## config.mk

```make
export PLATFORM = ihp-sg13g2
export DESIGN_NAME = hv_dac_spi_ctrl
export DESIGN_NICKNAME = d
export VERILOG_FILES = /design/src/rtl/hv_dac_spi_ctrl.sv
export SDC_FILE = /design/constraint.sdc
export NUM_CORES = 1
export LEC_CHECK = 0
export BUFFER_PORTS_ARGS = -buffer_cell sg13g2_buf_2
export CAP_MARGIN = 20
export CELL_PAD_IN_SITES_DETAIL_PLACEMENT = 1
export CELL_PAD_IN_SITES_GLOBAL_PLACEMENT = 1
export CORE_MARGIN = 24
export CORE_UTILIZATION = 25
export DETAILED_ROUTE_END_ITERATION = 8
export GPL_TIMING_DRIVEN = 1
export HOLD_SLACK_MARGIN = 0.1
export PLACE_DENSITY_LB_ADDON = 0.3
export SLEW_MARGIN = 10
export SYNTH_ARGS = -nofsm -noshare
export SYNTH_HDL_FRONTEND = slang
export SYNTH_SLANG_ARGS = --single-unit
export TNS_END_PERCENT = 20
```

## constraint.sdc

```tcl
create_clock -name dtc_clk -period 2.05 [get_ports dtc_clk]
set_input_delay 0.41 -clock dtc_clk [delete_from_list [all_inputs] [get_ports dtc_clk]]
set_output_delay 0.41 -clock dtc_clk [all_outputs]
set_load 0.1 [all_outputs]
```

## src/rtl/hv_dac_spi_ctrl.sv

```systemverilog
// rtl/hv_dac_spi_ctrl.sv - HV bias DAC set-point shadow and SPI frame serializer
//
// Purpose: holds 32 HV bias set-points (4 DAC chips x 8 channels, 12 bit),
// written and read over the DTC slow-command register bus. Each changed
// set-point is shifted out as a 16-bit SPI frame {0, ch[2:0], value[11:0]},
// MSB first. One LDAC pulse is issued per batch of frames.
//
// Optional feature macro: HV_DAC_RAMP_EN
//   When defined, each frame moves a channel at most RAMP_STEP codes from the
//   last value sent. Channels that have not reached their target are queued
//   again for the next sweep, and LDAC is pulsed after every sweep.
//
// Ports:
//   dtc_clk        system clock
//   rst            synchronous active-high reset
//   reg_wr/reg_rd  one-cycle write / read strobes
//   reg_addr       bit31 = read flag, bits[30:0] = register address
//   reg_wdata      write data, bits[11:0] used
//   reg_rdata      read data, valid while reg_ack is high, 0 otherwise
//   reg_ack        one-cycle acknowledge, the cycle after the strobe
//   busy           channels pending, batch open, or FSM not idle
//   hv_dac_sclk    SPI clock, idles high, DAC samples on the falling edge
//   hv_dac_din     SPI data, MSB first
//   hv_dac_sync_b  per-chip frame select, active low
//   hv_dac_load_b  LDAC, active low

module hv_dac_spi_ctrl #(
    parameter logic [31:0] BASE_ADDR    = 32'h60,
    parameter logic [31:0] REFRESH_ADDR = 32'h5F,
    parameter int unsigned SCLK_DIV     = 2,
    parameter int unsigned LDAC_W       = 4,
    parameter int unsigned RAMP_STEP    = 64
) (
    input  logic        dtc_clk,
    input  logic        rst,
    input  logic        reg_wr,
    input  logic        reg_rd,
    input  logic [31:0] reg_addr,
    input  logic [31:0] reg_wdata,
    output logic [31:0] reg_rdata,
    output logic        reg_ack,
    output logic        busy,
    output logic        hv_dac_sclk,
    output logic        hv_dac_din,
    output logic [3:0]  hv_dac_sync_b,
    output logic        hv_dac_load_b
);

    localparam int unsigned CW = 8;
    localparam logic [CW-1:0] DIV_M1  = CW'(SCLK_DIV - 1);
    localparam logic [CW-1:0] PER_M1  = CW'(2 * SCLK_DIV - 1);
    localparam logic [CW-1:0] LDAC_M1 = CW'(LDAC_W - 1);
    localparam logic [CW-1:0] CNT_ONE = CW'(1);

    typedef enum logic [2:0] {
        S_IDLE,
        S_SETUP,
        S_SHIFT,
        S_HOLD,
        S_GAP,
        S_LDAC
    } state_t;

    // Register bus decode
    logic [30:0] off;
    logic        in_win, is_refresh, wr_win, wr_ref, rd_ok;
    logic [4:0]  widx;
    logic        unused_wdata;

    assign off          = reg_addr[30:0] - BASE_ADDR[30:0];
    assign in_win       = (off < 31'd32);
    assign is_refresh   = (reg_addr[30:0] == REFRESH_ADDR[30:0]);
    assign widx         = off[4:0];
    assign wr_win       = reg_wr & in_win;
    assign wr_ref       = reg_wr & is_refresh;
    // A simultaneous write wins; the read is dropped.
    assign rd_ok        = reg_rd & ~reg_wr & reg_addr[31] & (in_win | is_refresh);
    assign unused_wdata = ^reg_wdata[31:12];

    logic [11:0] shadow_q [32];
    logic [31:0] pending_q, pending_d;
    logic [31:0] rdata_q, rdata_d;
    logic        ack_q, ack_d;

    // FSM state
    state_t         state_q, state_d;
    logic [CW-1:0]  cnt_q, cnt_d;
    logic [3:0]     bit_q, bit_d;
    logic [15:0]    frame_q, frame_d;
    logic [1:0]     chip_q, chip_d;
    logic           batch_q, batch_d;
    logic           sclk_q, sclk_d;
    logic           din_q, din_d;
    logic [3:0]     sync_b_q, sync_b_d;
    logic           load_b_q, load_b_d;
    logic           start_frame, ldac_end, pick;

    // Lowest pending index is served first.
    logic [4:0]  sel_idx;
    logic [11:0] frame_val;

    always_comb begin
        sel_idx = '0;
        for (int i = 31; i >= 0; i--) begin
            if (pending_q[i]) sel_idx = 5'(i);
        end
    end

`ifdef HV_DAC_RAMP_EN
    localparam logic [11:0] STEP12 = 12'(RAMP_STEP);
    logic [11:0] sent_q [32];
    logic [31:0] repend_q;
    logic [11:0] tgt, cur;

    always_comb begin
        tgt = shadow_q[sel_idx];
        cur = sent_q[sel_idx];
        if (tgt > cur) begin
            frame_val = ((tgt - cur) > STEP12) ? (cur + STEP12) : tgt;
        end else begin
            frame_val = ((cur - tgt) > STEP12) ? (cur - STEP12) : tgt;
        end
    end
`else
    assign frame_val = shadow_q[sel_idx];
`endif

    // Pending mask: the FSM clears the bit it picks, then bus writes set bits,
    // so a write landing on the channel being picked is queued again.
    always_comb begin
        pending_d = pending_q;
        if (start_frame) pending_d[sel_idx] = 1'b0;
`ifdef HV_DAC_RAMP_EN
        if (ldac_end) pending_d = pending_d | repend_q;
`endif
        if (wr_ref) begin
            pending_d = '1;
        end else if (wr_win) begin
            pending_d[widx] = 1'b1;
        end
    end

    always_comb begin
        ack_d   = wr_win | wr_ref | rd_ok;
        rdata_d = '0;
        if (rd_ok) begin
            rdata_d = in_win ? {20'b0, shadow_q[widx]} : pending_q;
        end
    end

    always_comb begin
        state_d     = state_q;
        cnt_d       = cnt_q;
        bit_d       = bit_q;
        frame_d     = frame_q;
        chip_d      = chip_q;
        batch_d     = batch_q;
        start_frame = 1'b0;
        ldac_end    = 1'b0;
        pick        = 1'b0;

        case (state_q)
            S_IDLE: pick = 1'b1;
            S_SETUP: begin
                if (cnt_q == DIV_M1) begin
                    state_d = S_SHIFT;
                    cnt_d   = '0;
                    bit_d   = '0;
                end else begin
                    cnt_d = cnt_q + CNT_ONE;
                end
            end
            S_SHIFT: begin
                // Advance data together with the SCLK rising edge.
                if (cnt_q == DIV_M1) frame_d = {frame_q[14:0], 1'b0};
                if (cnt_q == PER_M1) begin
                    cnt_d = '0;
                    if (bit_q == 4'd15) begin
                        state_d = S_HOLD;
                    end else begin
                        bit_d = bit_q + 4'd1;
                    end
                end else begin
                    cnt_d = cnt_q + CNT_ONE;
                end
            end
            S_HOLD: begin
                if (cnt_q == DIV_M1) begin
                    state_d = S_GAP;
                    cnt_d   = '0;
                    batch_d = 1'b1;
                end else begin
                    cnt_d = cnt_q + CNT_ONE;
                end
            end
            S_GAP: begin
                // The last gap cycle doubles as the IDLE decision so that
                // back-to-back frames repeat every SCLK_DIV*36 cycles.
                if (cnt_q == PER_M1) begin
                    state_d = S_IDLE;
                    cnt_d   = '0;
                    pick    = 1'b1;
                end else begin
                    cnt_d = cnt_q + CNT_ONE;
                end
            end
            S_LDAC: begin
                if (cnt_q == LDAC_M1) begin
                    state_d  = S_IDLE;
                    cnt_d    = '0;
                    batch_d  = 1'b0;
                    ldac_end = 1'b1;
                end else begin
                    cnt_d = cnt_q + CNT_ONE;
                end
            end
            default: state_d = S_IDLE;
        endcase

        if (pick) begin
            if (pending_q != '0) begin
                start_frame = 1'b1;
                state_d     = S_SETUP;
                cnt_d       = '0;
                frame_d     = {1'b0, sel_idx[2:0], frame_val};
                chip_d      = sel_idx[4:3];
            end else if (batch_q) begin
                state_d = S_LDAC;
                cnt_d   = '0;
            end
        end

        // Pin values are decoded from the next state and registered, so the
        // pins are glitch-free and line up with state_q.
        sync_b_d = 4'hF;
        sclk_d   = 1'b1;
        din_d    = 1'b0;
        load_b_d = 1'b1;
        if (state_d == S_SETUP || state_d == S_SHIFT || state_d == S_HOLD) begin
            sync_b_d = ~(4'b0001 << chip_d);
            din_d    = frame_d[15];
        end
        if (state_d == S_SHIFT && cnt_d <= DIV_M1) sclk_d = 1'b0;
        if (state_d == S_LDAC) load_b_d = 1'b0;
    end

    always_ff @(posedge dtc_clk) begin
        if (rst) begin
            for (int i = 0; i < 32; i++) shadow_q[i] <= '0;
            pending_q <= '0;
            rdata_q   <= '0;
            ack_q     <= 1'b0;
            state_q   <= S_IDLE;
            cnt_q     <= '0;
            bit_q     <= '0;
            frame_q   <= '0;
            chip_q    <= '0;
            batch_q   <= 1'b0;
            sclk_q    <= 1'b1;
            din_q     <= 1'b0;
            sync_b_q  <= 4'hF;
            load_b_q  <= 1'b1;
        end else begin
            if (wr_win) shadow_q[widx] <= reg_wdata[11:0];
            pending_q <= pending_d;
            rdata_q   <= rdata_d;
            ack_q     <= ack_d;
            state_q   <= state_d;
            cnt_q     <= cnt_d;
            bit_q     <= bit_d;
            frame_q   <= frame_d;
            chip_q    <= chip_d;
            batch_q   <= batch_d;
            sclk_q    <= sclk_d;
            din_q     <= din_d;
            sync_b_q  <= sync_b_d;
            load_b_q  <= load_b_d;
        end
    end

`ifdef HV_DAC_RAMP_EN
    // Channels short of their target wait in repend_q until the sweep's LDAC.
    always_ff @(posedge dtc_clk) begin
        if (rst) begin
            for (int i = 0; i < 32; i++) sent_q[i] <= '0;
            repend_q <= '0;
        end else begin
            if (ldac_end) repend_q <= '0;
            if (start_frame) begin
                sent_q[sel_idx] <= frame_val;
                if (frame_val != tgt) repend_q[sel_idx] <= 1'b1;
            end
        end
    end

    assign busy = (pending_q != '0) | (repend_q != '0) | batch_q | (state_q != S_IDLE);
`else
    assign busy = (pending_q != '0) | batch_q | (state_q != S_IDLE);
`endif

    assign reg_rdata     = rdata_q;
    assign reg_ack       = ack_q;
    assign hv_dac_sclk   = sclk_q;
    assign hv_dac_din    = din_q;
    assign hv_dac_sync_b = sync_b_q;
    assign hv_dac_load_b = load_b_q;

endmodule

```

After elaboration in Yosys (flattened, before gate mapping):

Memories as Yosys holds them, arrays and structs flattened.
Cells that the tools add are included.
W data, S select, Z words.

* add/sub/neg operators: 3
* $mul: 0
* divide/modulo/power cells: 0
* $lt $le $gt $ge: 6
* eq/ne operators: 18
* shift-type cells: 1
* muxes and demuxes: 82
* bitwise logic cells: 17
* reductions and logical operators: 19

Operator list (count)
* $mux W5: 33
* $mux W32: 3
* $mux W16: 4
* $mux W8: 5
* $and A32 B32 Y32: 1
* $not A32 Y32: 1
* $or A32 B32 Y32: 1
* $reduce_bool A32 Y1: 1
* $eq A31 B7 Y1 const B: 1
* $lt A31 B6 Y1 const B: 1
* $sub A31 B7 Y31 const B: 1
* $mux W12: 2
* $mux W3: 8
* $pmux W8 S2: 1
* $mux W1: 15
* $pmux W3 S5: 1
* $eq A3 B2 Y1 const B: 4
* $lt A5 B6 Y1 const B: 2
* $mux W4: 3
* $reduce_or A12 Y1: 1
* $demux W1 S5: 2
* $ge A5 B1 Y1 const B: 2
* $ne A2 B2 Y1 const B: 5
* $eq A3 B3 Y1 const B: 3
* other kinds (24): 45

* register bits: 106
* latch bits: 0
* RAM bits: 384
* bits in read-only memories: 0
* output and inout bits: 41
* word-level logic and storage cells: 161
* memories: 1

Memory list
* shadow_q: words 32, width 12, read ports 2, clocked after Yosys merged registers in 0, wr ports 32, line 80 `logic [11:0] shadow_q [32];`

Logic depth before layout (Yosys ltp):

Gate-level depths: netlist of the first run.

* depth after elaboration: 42
* depth in mapped cells: 15
* depth with buffers taken out: 9

Worst setup path after synthesis of the first run:

OpenSTA, ideal clock, no wires.

* path kind: register to output
* start point: register pending_q[3]
* end point: output port busy
* data arrival time: 1.554 ns
* setup slack: 0.086 ns
* stages on the path, launching flop included: 9
* path buffers: 4
* cells stage by stage: dfrbpq_1 > buf_4 > nor4_2 > buf_2 > nand4_1 > buf_4 > or2_1 > buf_2 > nand3b_1

* word-level cells in the longest chain between the ends: 3

Ends and longest elaborated chain
* start, declared: line 81 `logic [31:0] pending_q, pending_d;`
* start signal, assigned: line 265 `pending_q <= pending_d;`
* $reduce_bool A32 Y1: line 298 `assign busy = (pending_q != '0) | batch_q | (state_q != S_IDLE);`
* $or A1 B1 Y1 (2 in a row): line 298
* end, declared: line 42 `output logic busy,`

No other way between the ends.

Final worst setup path of the first run:

* start point: register pending_q[16]
* end point: register frame_q[8]

* word-level cells in the longest chain between the ends: 20
* elaborated cells on any way between the ends: 21

Ends and longest elaborated chain
* $mux W5 (17 in a row): line 105 `if (pending_q[i]) sel_idx = 5'(i);`
* $mem_v2 Z32 W12
* $mux W16 (*): line 221 `if (pending_q != '0) begin`
* $mux W16 (*): line 220 `if (pick) begin`
* end signal, assigned: line 271 `frame_q <= frame_d;`
* end, declared: line 89 `logic [15:0] frame_q, frame_d;`

Mark *: on every way between the ends. The rest lies on a longest branch, timed or not.
A chain may end at the register's enable or synchronous reset.

==> impl_results.md, run 1 <==
* Crit path max-delay cell type: a221oi_1
* Crit. End Element: flip-flop
* Count of cell types in the netlist at 41
* Multi-input logic area at ~24000 sq um
* Clock share of power at ~40%
* Most Frequent Cell on Critical Path: a221oi_1
* Comb pwr share at roughly 3.5%
* Static Leak at slightly below 9000 nW
* Final Hold Fails at 0
* Crit Path Category: flip-flop to flip-flop
* Die height at slightly above 500 um
* Most instantiated cells after synthesis: nand2_1 (780), dfrbpq_1 (490), a21oi_1 (486)
* Total core area at roughly 210000 sq um
* Netlist Area Pre-Place at approximately 53000 sq um
* Ant diodes at 0
* Hold Buf Count CTS at 0
* Max incr delay on CP at 260 ps
* Slew Limit Fails at 0
* FP Rows at 120
* Peak Freq at about 0.44 GHz
* Initial Util at roughly a quarter
* Syn-to-layout area delta at 24.6%
* Most common cell in the netlist: nand2_1
* Cells after Synth at 3125
* Top cell type's share of synthesized area at between 40% and 50%
* Via count at approximately 26000
* Psw at between 3 and 4 mW
* Post-synth top flop: dfrbpq_1
* Share of cells above drive strength 1 at roughly 16%
* Cell Chain, Critical Path: or3_1 > a221oi_1 > o21ai_1 > a221oi_1 > buf_4 > and2_2 > buf_8 > mux2_1 > mux4_1 > a22oi_1 > buf_2 > a221oi_1
* Seq/Total Area, Yosys at 45.4%
* Largest net degree at the start of global routing at 17
* Utilization after layout at a little under a third
* Sequential cell area at between 20000 and 25000 sq um
* RSZ-0062 raised after global routing: true
* Total track usage at 8.44%
* Clk slew on worst S/H paths at 30 ps
* TritonCTS buffer count at 79
* Tightest Hold Check Type: primary input to flip-flop
* Crit path launch type: flip-flop
* Highest ir drop seen on vdd at between 0.01 and 0.015 V
* Worst skew pair latency at between 300 and 400 ps
* Tapcell count at 0
* Routed Wire Length at between 150000 and 200000 um
* Clk root buf: buf_16
* DIE WIDTH at between 500 and 600 um
* Initial antenna violation count at 2
* First-pass GRT wire length at roughly 240000 um
* Vias in the first global route at between 20000 and 30000
* Yosys reg bits at 490
* Fin Setup TNS at -2270 ps
* Max-fanout violation count at 1
* Final setup fails at 14
* Power Density at 346 nW/um^2
* Yosys top cell by area: dfrbpq_1
* GRT overflow at 0
* P_int at 19.1 mW
* Failing checks: max-fanout violations, negative setup slack
* Highest fanout seen on the critical path at 7
* GPL Wtd Cong at about 0.52
* Final net count at 4214
* DRC at 0
* Synth area leaders: dfrbpq_1 (45%), nand2_1 (11%), mux4_1 (10%)
* Post-DP HPWL at roughly 140000 um
* Drt wl/cell at 41.3 um
* CTS tree: built
* H-tree levels at 4
* Yosys warns at 1
* DR iter-0 viols at 1502
* ANT nets after route at 0
* I/O pin count at about 110
* Routed vias/inst at 6.17
* CTS Buffer Depth at 3
* Status: finished with violations
* PortBufs at 88
* Die ar. at around 260000 sq um
* Final Skew at 16.3 ps
* Mapped Avg Cell Area at ~17 sq um
* Slew @ Worst Pin at between 300 and 400 ps
* Max_slew headroom at a little over four fifths
* Max cap viols at 0
* Tcrit/Tclk final at 111%
* Post-route setup slack at -215 ps
* Min Clock Period, post-route at about 2300 ps
* Critical Path AT at 2470 ps
* Reg power frac at between 50% and 60%
* Sw Ratio at around 16%
* Clk sinks at 490
* Pre-antenna DRT Iters at 5
* Fillers at 14856
* Req. time, crit path at 2260 ps
## power groups by stage
stage | clock, mW | combinational, mW | sequential [mW]
final | 9.01 | 0.806 | 12.9
after detailed placement | 0 | 0.791 | 13.0
after CTS | 9.10 | 0.793 | 12.9
after floorplan | 0 | 0.501 | 13.0
after global placement | 0 | 0.790 | 13.0
after global routing | 9.48 | 0.874 | 12.9
## cells in the final DEF, fill, tap and decap left out, drive strengths merged, types with 63 or more instances in the layout
master,instances
nand2,802
nand2b,76
a22oi,63
mux2,73
nor2,116
mux4,141
tiehi,490
o21ai,122
a21oi,501
buf,916
dfrbpq,490
## flip-flops by register name, indices dropped and copies added, names as in the netlist
signal and count:
shadow_q 384, pending_q 32, reg_rdata 32, frame_q 16, cnt_q 8, bit_q 4
hv_dac_sync_b 4, state_q 3, chip_q 2, batch_q 1, hv_dac_din 1, hv_dac_load_b 1
hv_dac_sclk 1, reg_ack 1
## critical path: cells and delay by family (launching register included)
family | cells | cell delay, ps
AO/OA/AOI/OAI | 5 | 720
AND/OR/NAND/NOR | 2 | 350
buffers and inverters | 3 | 460
flip-flops | 1 | 170
multiplexers | 2 | 430
## timing repair
action	4_1_cts	5_1_grt
endpoints found under the hold margin	0	0
resized for setup	36	26
setup buffers	12	5
endpoints found under the setup margin	41	51
pin swaps	33	10
## stage by stage
stage,power (mW),cells,hold WS (ps),instance area [sq um],worst slack (ps)
CTS,22.8,4143,175,65600,-255
detailed placement,13.8,4049,299,61600,-324
global route,23.3,4147,190,65800,-400
floorplan,13.5,3614,278,56400,86.3
finish,22.8,4147,267,65800,-215
global placement,13.8,4048,296,61600,-324
## worst paths after layout
path,start,end,slack (ps),cells after the start
setup / recovery,pending_q[16]$_SDFF_PP0_,frame_q[8]$_SDFF_PP0_,-220,12
hold / removal,reg_rd,reg_ack$_SDFF_PP0_,270,3
setup reg to reg,pending_q[16]$_SDFF_PP0_,frame_q[8]$_SDFF_PP0_,-220,12
hold reg to reg,bit_q[3]$_SDFFE_PP0P_,bit_q[3]$_SDFFE_PP0P_,300,2
## kinds of logic after synthesis
| logic type | Yosys count | share of synthesized area [%] |
|---|---|---|
| buffers and inverters | 435 | 8.86 |
| DFF | 490 | 45.4 |
| AOI/OAI and AO/OA | 740 | 13.6 |
| other | 1 | 0.0137 |
| muxes | 214 | 12.7 |
| xor gates and xnor gates | 8 | 0.220 |
| and+or+nand+nor | 1237 | 19.2 |
## final cells by class
class | instances | share of cell area (%)
clock buffers | 82 | 5.65
inverters | 52 | 0.433
multi-input cells | 2199 | 36.9
flip-flops and latches | 490 | 36.5
tie cells | 490 | 5.40
repair buffers | 834 | 15.2
## routing by layer
metal | wire length [um] | part of all wire [%] | track usage, % | vias to the layer above
Metal1 | - | - | - | 12848
Metal2 | 83100 | 49 | 19.0 | 12280
Metal3 | 82900 | 48 | 14.8 | 441
Metal4 | 4370 | 2.6 | 0.152 | 20
Metal5 | 828 | 0.48 | 0.141 | -
Power figures use the tool's default switching activity.
==> inputs of run 2 (changes only) <==
--- a/config.mk
+++ b/config.mk
@@ -5,6 +5,7 @@
 export SDC_FILE = /design/constraint.sdc
 export NUM_CORES = 1
 export LEC_CHECK = 0
+export ABC_AREA = 1
 export BUFFER_PORTS_ARGS = -buffer_cell sg13g2_buf_2
 export CAP_MARGIN = 20
 export CELL_PAD_IN_SITES_DETAIL_PLACEMENT = 1
==> impl_results.md, run 2 <==
* Status: finished with violations
* Failing checks: max-fanout violations, negative setup slack
* Most common cell in the netlist: nand2_1
* Simple-Gate Fraction of Synth Area at ~27%
* Hold Buf Count CTS at 0
* Compound-Gate Fraction of Synth Area at 16.0%
* Top reg by flops: shadow_q
* Final net count at between 4000 and 5000
* Seq/Total Area, Yosys at 50.0%
* Most Frequent Cell on Critical Path: nand2_2
* Largest net degree at the start of global routing at 17
* Max incr delay on CP at 200 ps
* Post-synth top flop: dfrbpq_1
* DRT Metal2 WL at between 80000 and 90000 um
* Most instantiated cells after synthesis: nand2_1 (662), dfrbpq_1 (490), o21ai_1 (431)
* DRC at 0
* Total core area at 190000 sq um
* Initial Util at around 25%
* GRT overflow at 0
* Hold Path Stages at 3
* Die ar. at between 200000 and 250000 sq um
* Total track usage at 9.30%
* Max reg flops at between 300 and 400
* Tcrit/Tclk final at 133%
* Power Density at approximately 360 nW/um^2
* H-tree levels at 4
* Yosys top cell by area: dfrbpq_1
* XOR/XNOR Fraction of Synth Area at 0.0907%
* Mapped Avg Cell Area at about 15 sq um
* Min Clock Period, post-route at approximately 2700 ps
* Die height at 486 um
* Top cell type's share of synthesized area at between 50% and 60%
* TritonCTS buffer count at 79
* Slew @ Worst Pin at 630 ps
* Req. time, crit path at 2270 ps
* Initial antenna violation count at 1
* PortBufs at 88
* Crit path max-delay cell type: dfrbpq_2
* DR iter-0 viols at approximately 1800
* First-pass GRT wire length at about 240000 um
* Sequential cell area at approximately 24000 sq um
* CTS Buffer Depth at 3
* Crit Path Category: flip-flop to flip-flop
* Routed vias/inst at 6.22
* RR Endpoint: frame_q[10]$_SDFF_PP0_
* Vias in the first global route at about 28000
* Clk root buf: buf_16
* Slew Limit Fails at 0
* Post-route setup slack at -669 ps
* Crit. End Element: flip-flop
* Netlist Area Pre-Place at approximately 48000 sq um
* Crit path launch type: flip-flop
* Via count at approximately 27000
* Reg2Reg Launch Point: pending_q[30]$_SDFF_PP0_
* Clk slew on worst S/H paths at 30 ps
* CTS tree: built
* GPL Wtd Cong at 0.531
* Count of non-filler cells in the finished layout at approximately 4400
* DIE WIDTH at 486 um
* Static Leak at ~8000 nW
* Worst Hold Path EP: reg_ack$_SDFF_PP0_
* I/O pin count at ~110
* Share of cells above drive strength 1 at 17.2%
* Post-DP HPWL at between 100000 and 150000 um
* Syn-to-layout area delta at 31.5%
* Largest family of logic cells by synthesized area: simple AND/OR/NAND/NOR gates
* Highest fanout seen on the critical path at 7
* Post-synthesis mux area share at 0%
* RSZ-0062 raised after global routing: true
* R2R Setup Slk at -670 ps
* Multi-input logic area at between 20000 and 25000 sq um
* Yosys warns at 1
* Peak Freq at 0.368 GHz
* R2R cell count at 42
* Placed Instances at roughly 4300
* Worst skew pair latency at 350 ps
* Drt wl/cell at 39.3 um
* Metal4 routed WL at between 6000 and 7000 um
* HP Start: reg_rd
* FP Rows at about 120
* Max_slew headroom at about 75%
* Ant diodes at 0
* Critical Path AT at 2940 ps
* Synth area leaders: dfrbpq_1 (50%), nand2_1 (10%), o21ai_1 (8.1%)
* Routed Wire Length at 173000 um
* Final Skew at around 16 ps
* Final setup fails at 45
* Fillers at ~14000
* Utilization after layout at 33.2%
* Most frequent cells in the layout: nand2_1 (651), tiehi (490), dfrbpq_1 (487), o21ai_1 (431), buf_1 (352)
* Most common cell after layout, fill and taps aside: nand2_1
* Final Hold Fails at 0
* Metal3 WL post-DR at 82200 um
* Highest ir drop seen on vdd at roughly 0.013 V
* Yosys reg bits at 490
* Pre-antenna DRT Iters at 5
* ANT nets after route at 0
* Max-fanout violation count at 1
* Tightest Hold Check Type: primary input to flip-flop
* Cells after Synth at around 3200
* Tapcell count at 0
* Top sig layer: Metal5
* Clk sinks at 490
* Count of cell types in the netlist at 29
* Max cap viols at 0
-- run 2: cell count changes in the layout (fill, tap and decap cells not counted), moves of 126 or more --
cell | previous run | this run
mux4_1 | 141 | 0
nand2_1 | 777 | 651
o21ai_1 | 122 | 431
nand3_1 | 25 | 184
a21oi_1 | 480 | 149
a22oi_1 | 63 | 202
-- run 2: routing by layer --
metal	GRT usage [%]	up-vias
Metal1	-	13318
Metal2	21.1	13215
Metal3	16.0	816
Metal4	0.318	37
Metal5	0.171	-
-- run 2: cells by family (layout without fill, tap and decap cells) --
group,count (synthesis),after routing
AO/OA/AOI/OAI,799,799
XOR/XNOR,3,3
buffers and inverters,405,1070
flip-flops,490,490
other,1,490
AND/OR/NAND/NOR,1550,1550
-- run 2: how the worst max path moves through the flow --
| stage | start | to | cells past startpoint |
|---|---|---|---|
| 6_report | pending_q[30]$_SDFF_PP0_ | frame_q[10]$_SDFF_PP0_ | 42 |
| 5_1_grt | pending_q[30]$_SDFF_PP0_ | frame_q[9]$_SDFF_PP0_ | 43 |
| 4_1_cts | pending_q[30]$_SDFF_PP0_ | frame_q[11]$_SDFF_PP0_ | 40 |
| 3_5_place_dp | pending_q[30]$_SDFF_PP0_ | frame_q[10]$_SDFF_PP0_ | 26 |
| 3_3_place_gp | pending_q[30]$_SDFF_PP0_ | frame_q[11]$_SDFF_PP0_ | 41 |
| 2_1_floorplan | pending_q[30]$_SDFF_PP0_ | frame_q[4]$_SDFF_PP0_ | 44 |
-- run 2: final cells by class --
cell class / instances / share of cell area [%]
Timing Repair Buffer: 864 / 16.1
Inverter: 123 / 1.13
Sequential cell: 490 / 38.0
Clock buffer: 82 / 5.89
Clock inverter: 1 / 0.00862
Tie cell: 490 / 5.63
Multi-Input combinational cell: 2352 / 33.2
-- run 2: critical path: cells and delay by family, from the launching register on --
family | cells | cell delay [ps]
AO/OA/AOI/OAI | 1 | 70
flip-flops | 1 | 200
buffers and inverters | 5 | 390
AND/OR/NAND/NOR | 36 | 1900
-- run 2: through the flow --
step                      hold WS, ps  power, mW  setup TNS, ps  setup slack (ps)  instance area (sq um)
after CTS                         178       22.7         -16130              -630                  62500
after global placement            277       13.8         -22650              -789                  58100
after floorplan                   264       13.4          -3450              -213                  51600
after detailed placement          283       13.8         -26850              -810                  58100
final                             276       22.7         -16690              -669                  63100
after global routing              189       23.2         -25690              -844                  63100
-- run 2: power by group --
part           total [mW]  switching, mW  internal [mW]
Clock                8.97           3.15           5.81
Combinational       0.761          0.550          0.211
Sequential           12.9  0.00000000719           12.9
-- run 2: timing repair --
| item | 4_1_cts | 5_1_grt |
|---|---|---|
| gates cloned | 0 | 0 |
| setup buffers | 27 | 13 |
| gates resized for setup | 70 | 79 |
| pin swaps | 28 | 46 |
| endpoints found under the setup margin | 48 | 52 |
==> inputs of run 3 (changes only) <==
--- a/config.mk
+++ b/config.mk
@@ -12,10 +12,12 @@
 export CELL_PAD_IN_SITES_GLOBAL_PLACEMENT = 1
 export CORE_MARGIN = 24
 export CORE_UTILIZATION = 25
+export CTS_BUF_LIST = sg13g2_buf_16
 export DETAILED_ROUTE_END_ITERATION = 8
 export GPL_TIMING_DRIVEN = 1
 export HOLD_SLACK_MARGIN = 0.1
 export PLACE_DENSITY_LB_ADDON = 0.3
+export SETUP_SLACK_MARGIN = 0.05
 export SLEW_MARGIN = 10
 export SYNTH_ARGS = -nofsm -noshare
 export SYNTH_HDL_FRONTEND = slang
==> impl_results.md, run 3 (synthesis gave the netlist of run 2 again) <==
* Max reg flops at between 300 and 400
* Highest ir drop seen on vdd at roughly 0.013 V
* Vias in the first global route at between 20000 and 30000
* Clk slew on worst S/H paths at 30 ps
* GRT overflow at 0
* Ant diodes at 0
* Crit Path Category: flip-flop to flip-flop
* Tcrit/Tclk final at 132%
* Most Frequent Cell on Critical Path: nand2_2
* Count of non-filler cells in the finished layout at approximately 4400
* Final net count at around 4500
* Most frequent cells in the layout: nand2_1 (650), tiehi (490), dfrbpq_1 (487), o21ai_1 (431), buf_1 (353)
* Min Clock Period, post-route at about 2700 ps
* Largest net degree at the start of global routing at 17
* Peak Freq at around 0.37 GHz
* RSZ-0062 raised after global routing: true
* Power Density at about 360 nW/um^2
* TritonCTS buffer count at 79
* Highest fanout seen on the critical path at 4
* I/O pin count at ~110
* Share of cells above drive strength 1 at between 15 and 20%
* Final setup fails at 45
* Die height at around 500 um
* Syn-to-layout area delta at 31.5%
* Routed Wire Length at between 150000 and 200000 um
* Crit. End Element: flip-flop
* Crit path launch type: flip-flop
* Total core area at ~190000 sq um
* Req. time, crit path at around 2300 ps
* Fillers at approximately 14000
* Tightest Hold Check Type: primary input to flip-flop
* Max cap viols at 0
* Static Leak at 7910 nW
* FP Rows at about 120
* Die ar. at about 240000 sq um
* Placed Instances at around 4300
* Design area at approximately 63000 sq um
* DRC at 0
* Clk sinks at 490
* Final Skew at approximately 18 ps
* Placed instance area at a little under 60000 sq um
* Routed vias/inst at 6.22
* CP bufs+invs at 3
* Max-fanout violation count at 1
* Metal3 WL post-DR at approximately 82000 um
* Max incr delay on CP at about 240 ps
* DIE WIDTH at roughly 490 um
* Crit path max-delay cell type: nand3_1
* First-pass GRT wire length at roughly 240000 um
* Delay-heaviest family, CP: simple AND/OR/NAND/NOR gates
* Worst skew pair latency at around 350 ps
* Post-DP HPWL at between 100000 and 150000 um
* Final Hold Fails at 0
* CTS tree: built
* DRT Metal2 WL at 82600 um
* Metal4 routed WL at 7230 um
* Pre-antenna DRT Iters at 5
* Drt wl/cell at just under 40 um
* Total track usage at a little under a tenth
* Clk root buf: buf_16
* Via count at about 27000
* GPL Wtd Cong at 0.531
* DR iter-0 viols at 1790
* Worst slack, placed at -810 ps
* Utilization after layout at about a third
* CTS Buffer Depth at 3
* PortBufs at 88
* Post-route setup slack at -664 ps
* Failing checks: max-fanout violations, negative setup slack
* Top reg by flops: shadow_q
* Slew Limit Fails at 0
* Max_slew headroom at between 70 and 80%
* Critical Path AT at ~3000 ps
* Initial antenna violation count at 1
* Initial Util at 25.2%
* H-tree levels at 4
* Tapcell count at 0
* Slew @ Worst Pin at about 640 ps
* ANT nets after route at 0
* Most common cell after layout, fill and taps aside: nand2_1
* Status: finished with violations
run 3: timing repair:
action	in CTS	in global routing
hold buffers	0	0
gates resized for setup	70	79
pin swaps	28	47
endpoints found under the setup margin	51	52
setup buffers	27	13
run 3: tightest hold or removal path, delay by kind of cell:
| family | cells | cell delay [ps] |
|---|---|---|
| simple gates | 1 | 50 |
| compound gates | 1 | 60 |
| buf+inv | 1 | 60 |
run 3: power by group:
group          internal (mW)  switching (mW)  total (mW)
combinational          0.211           0.551       0.763
sequential              12.9   0.00000000716        12.9
clock                   5.81            3.15        8.97
total                   19.0            3.70        22.7
run 3: final cells by class:
cell class	count	area (sq um)	share of cell area, %
repair buffers	865	10200	16.1
multi-input cells	2352	21000	33.2
inverters	123	715	1.13
flip-flops and latches	490	24000	38.0
tie cells	490	3560	5.63
clock inverters	1	5.44	0.00862
clock buffers	82	3720	5.89
run 3: metrics by stage:
step           hold WS (ps)  setup TNS [ps]  power [mW]
3_5_place_dp            283          -26850        13.8
2_1_floorplan           264           -3450        13.4
4_1_cts                 178          -16130        22.7
6_report                277          -16530        22.7
3_3_place_gp            277          -22650        13.8
5_1_grt                 189          -25710        23.2
run 3: routing by layer:
| layer | track usage (%) | part of all wire [%] | vias up |
|---|---|---|---|
| Metal5 | 0.171 | 0.60 | - |
| Metal4 | 0.318 | 4.2 | 36 |
| Metal3 | 16.0 | 48 | 834 |
| Metal2 | 21.1 | 48 | 13184 |
| Metal1 | - | - | 13318 |
run 3: path summary, 6_finish.rpt:
path         slack, ps  depth (start not counted)                endpoint                     start
min reg2reg        290                          2   bit_q[1]$_SDFFE_PP0P_     bit_q[1]$_SDFFE_PP0P_
min                280                          3      reg_ack$_SDFF_PP0_                    reg_rd
max               -660                         40  frame_q[11]$_SDFF_PP0_  pending_q[30]$_SDFF_PP0_
max reg2reg       -660                         40  frame_q[11]$_SDFF_PP0_  pending_q[30]$_SDFF_PP0_
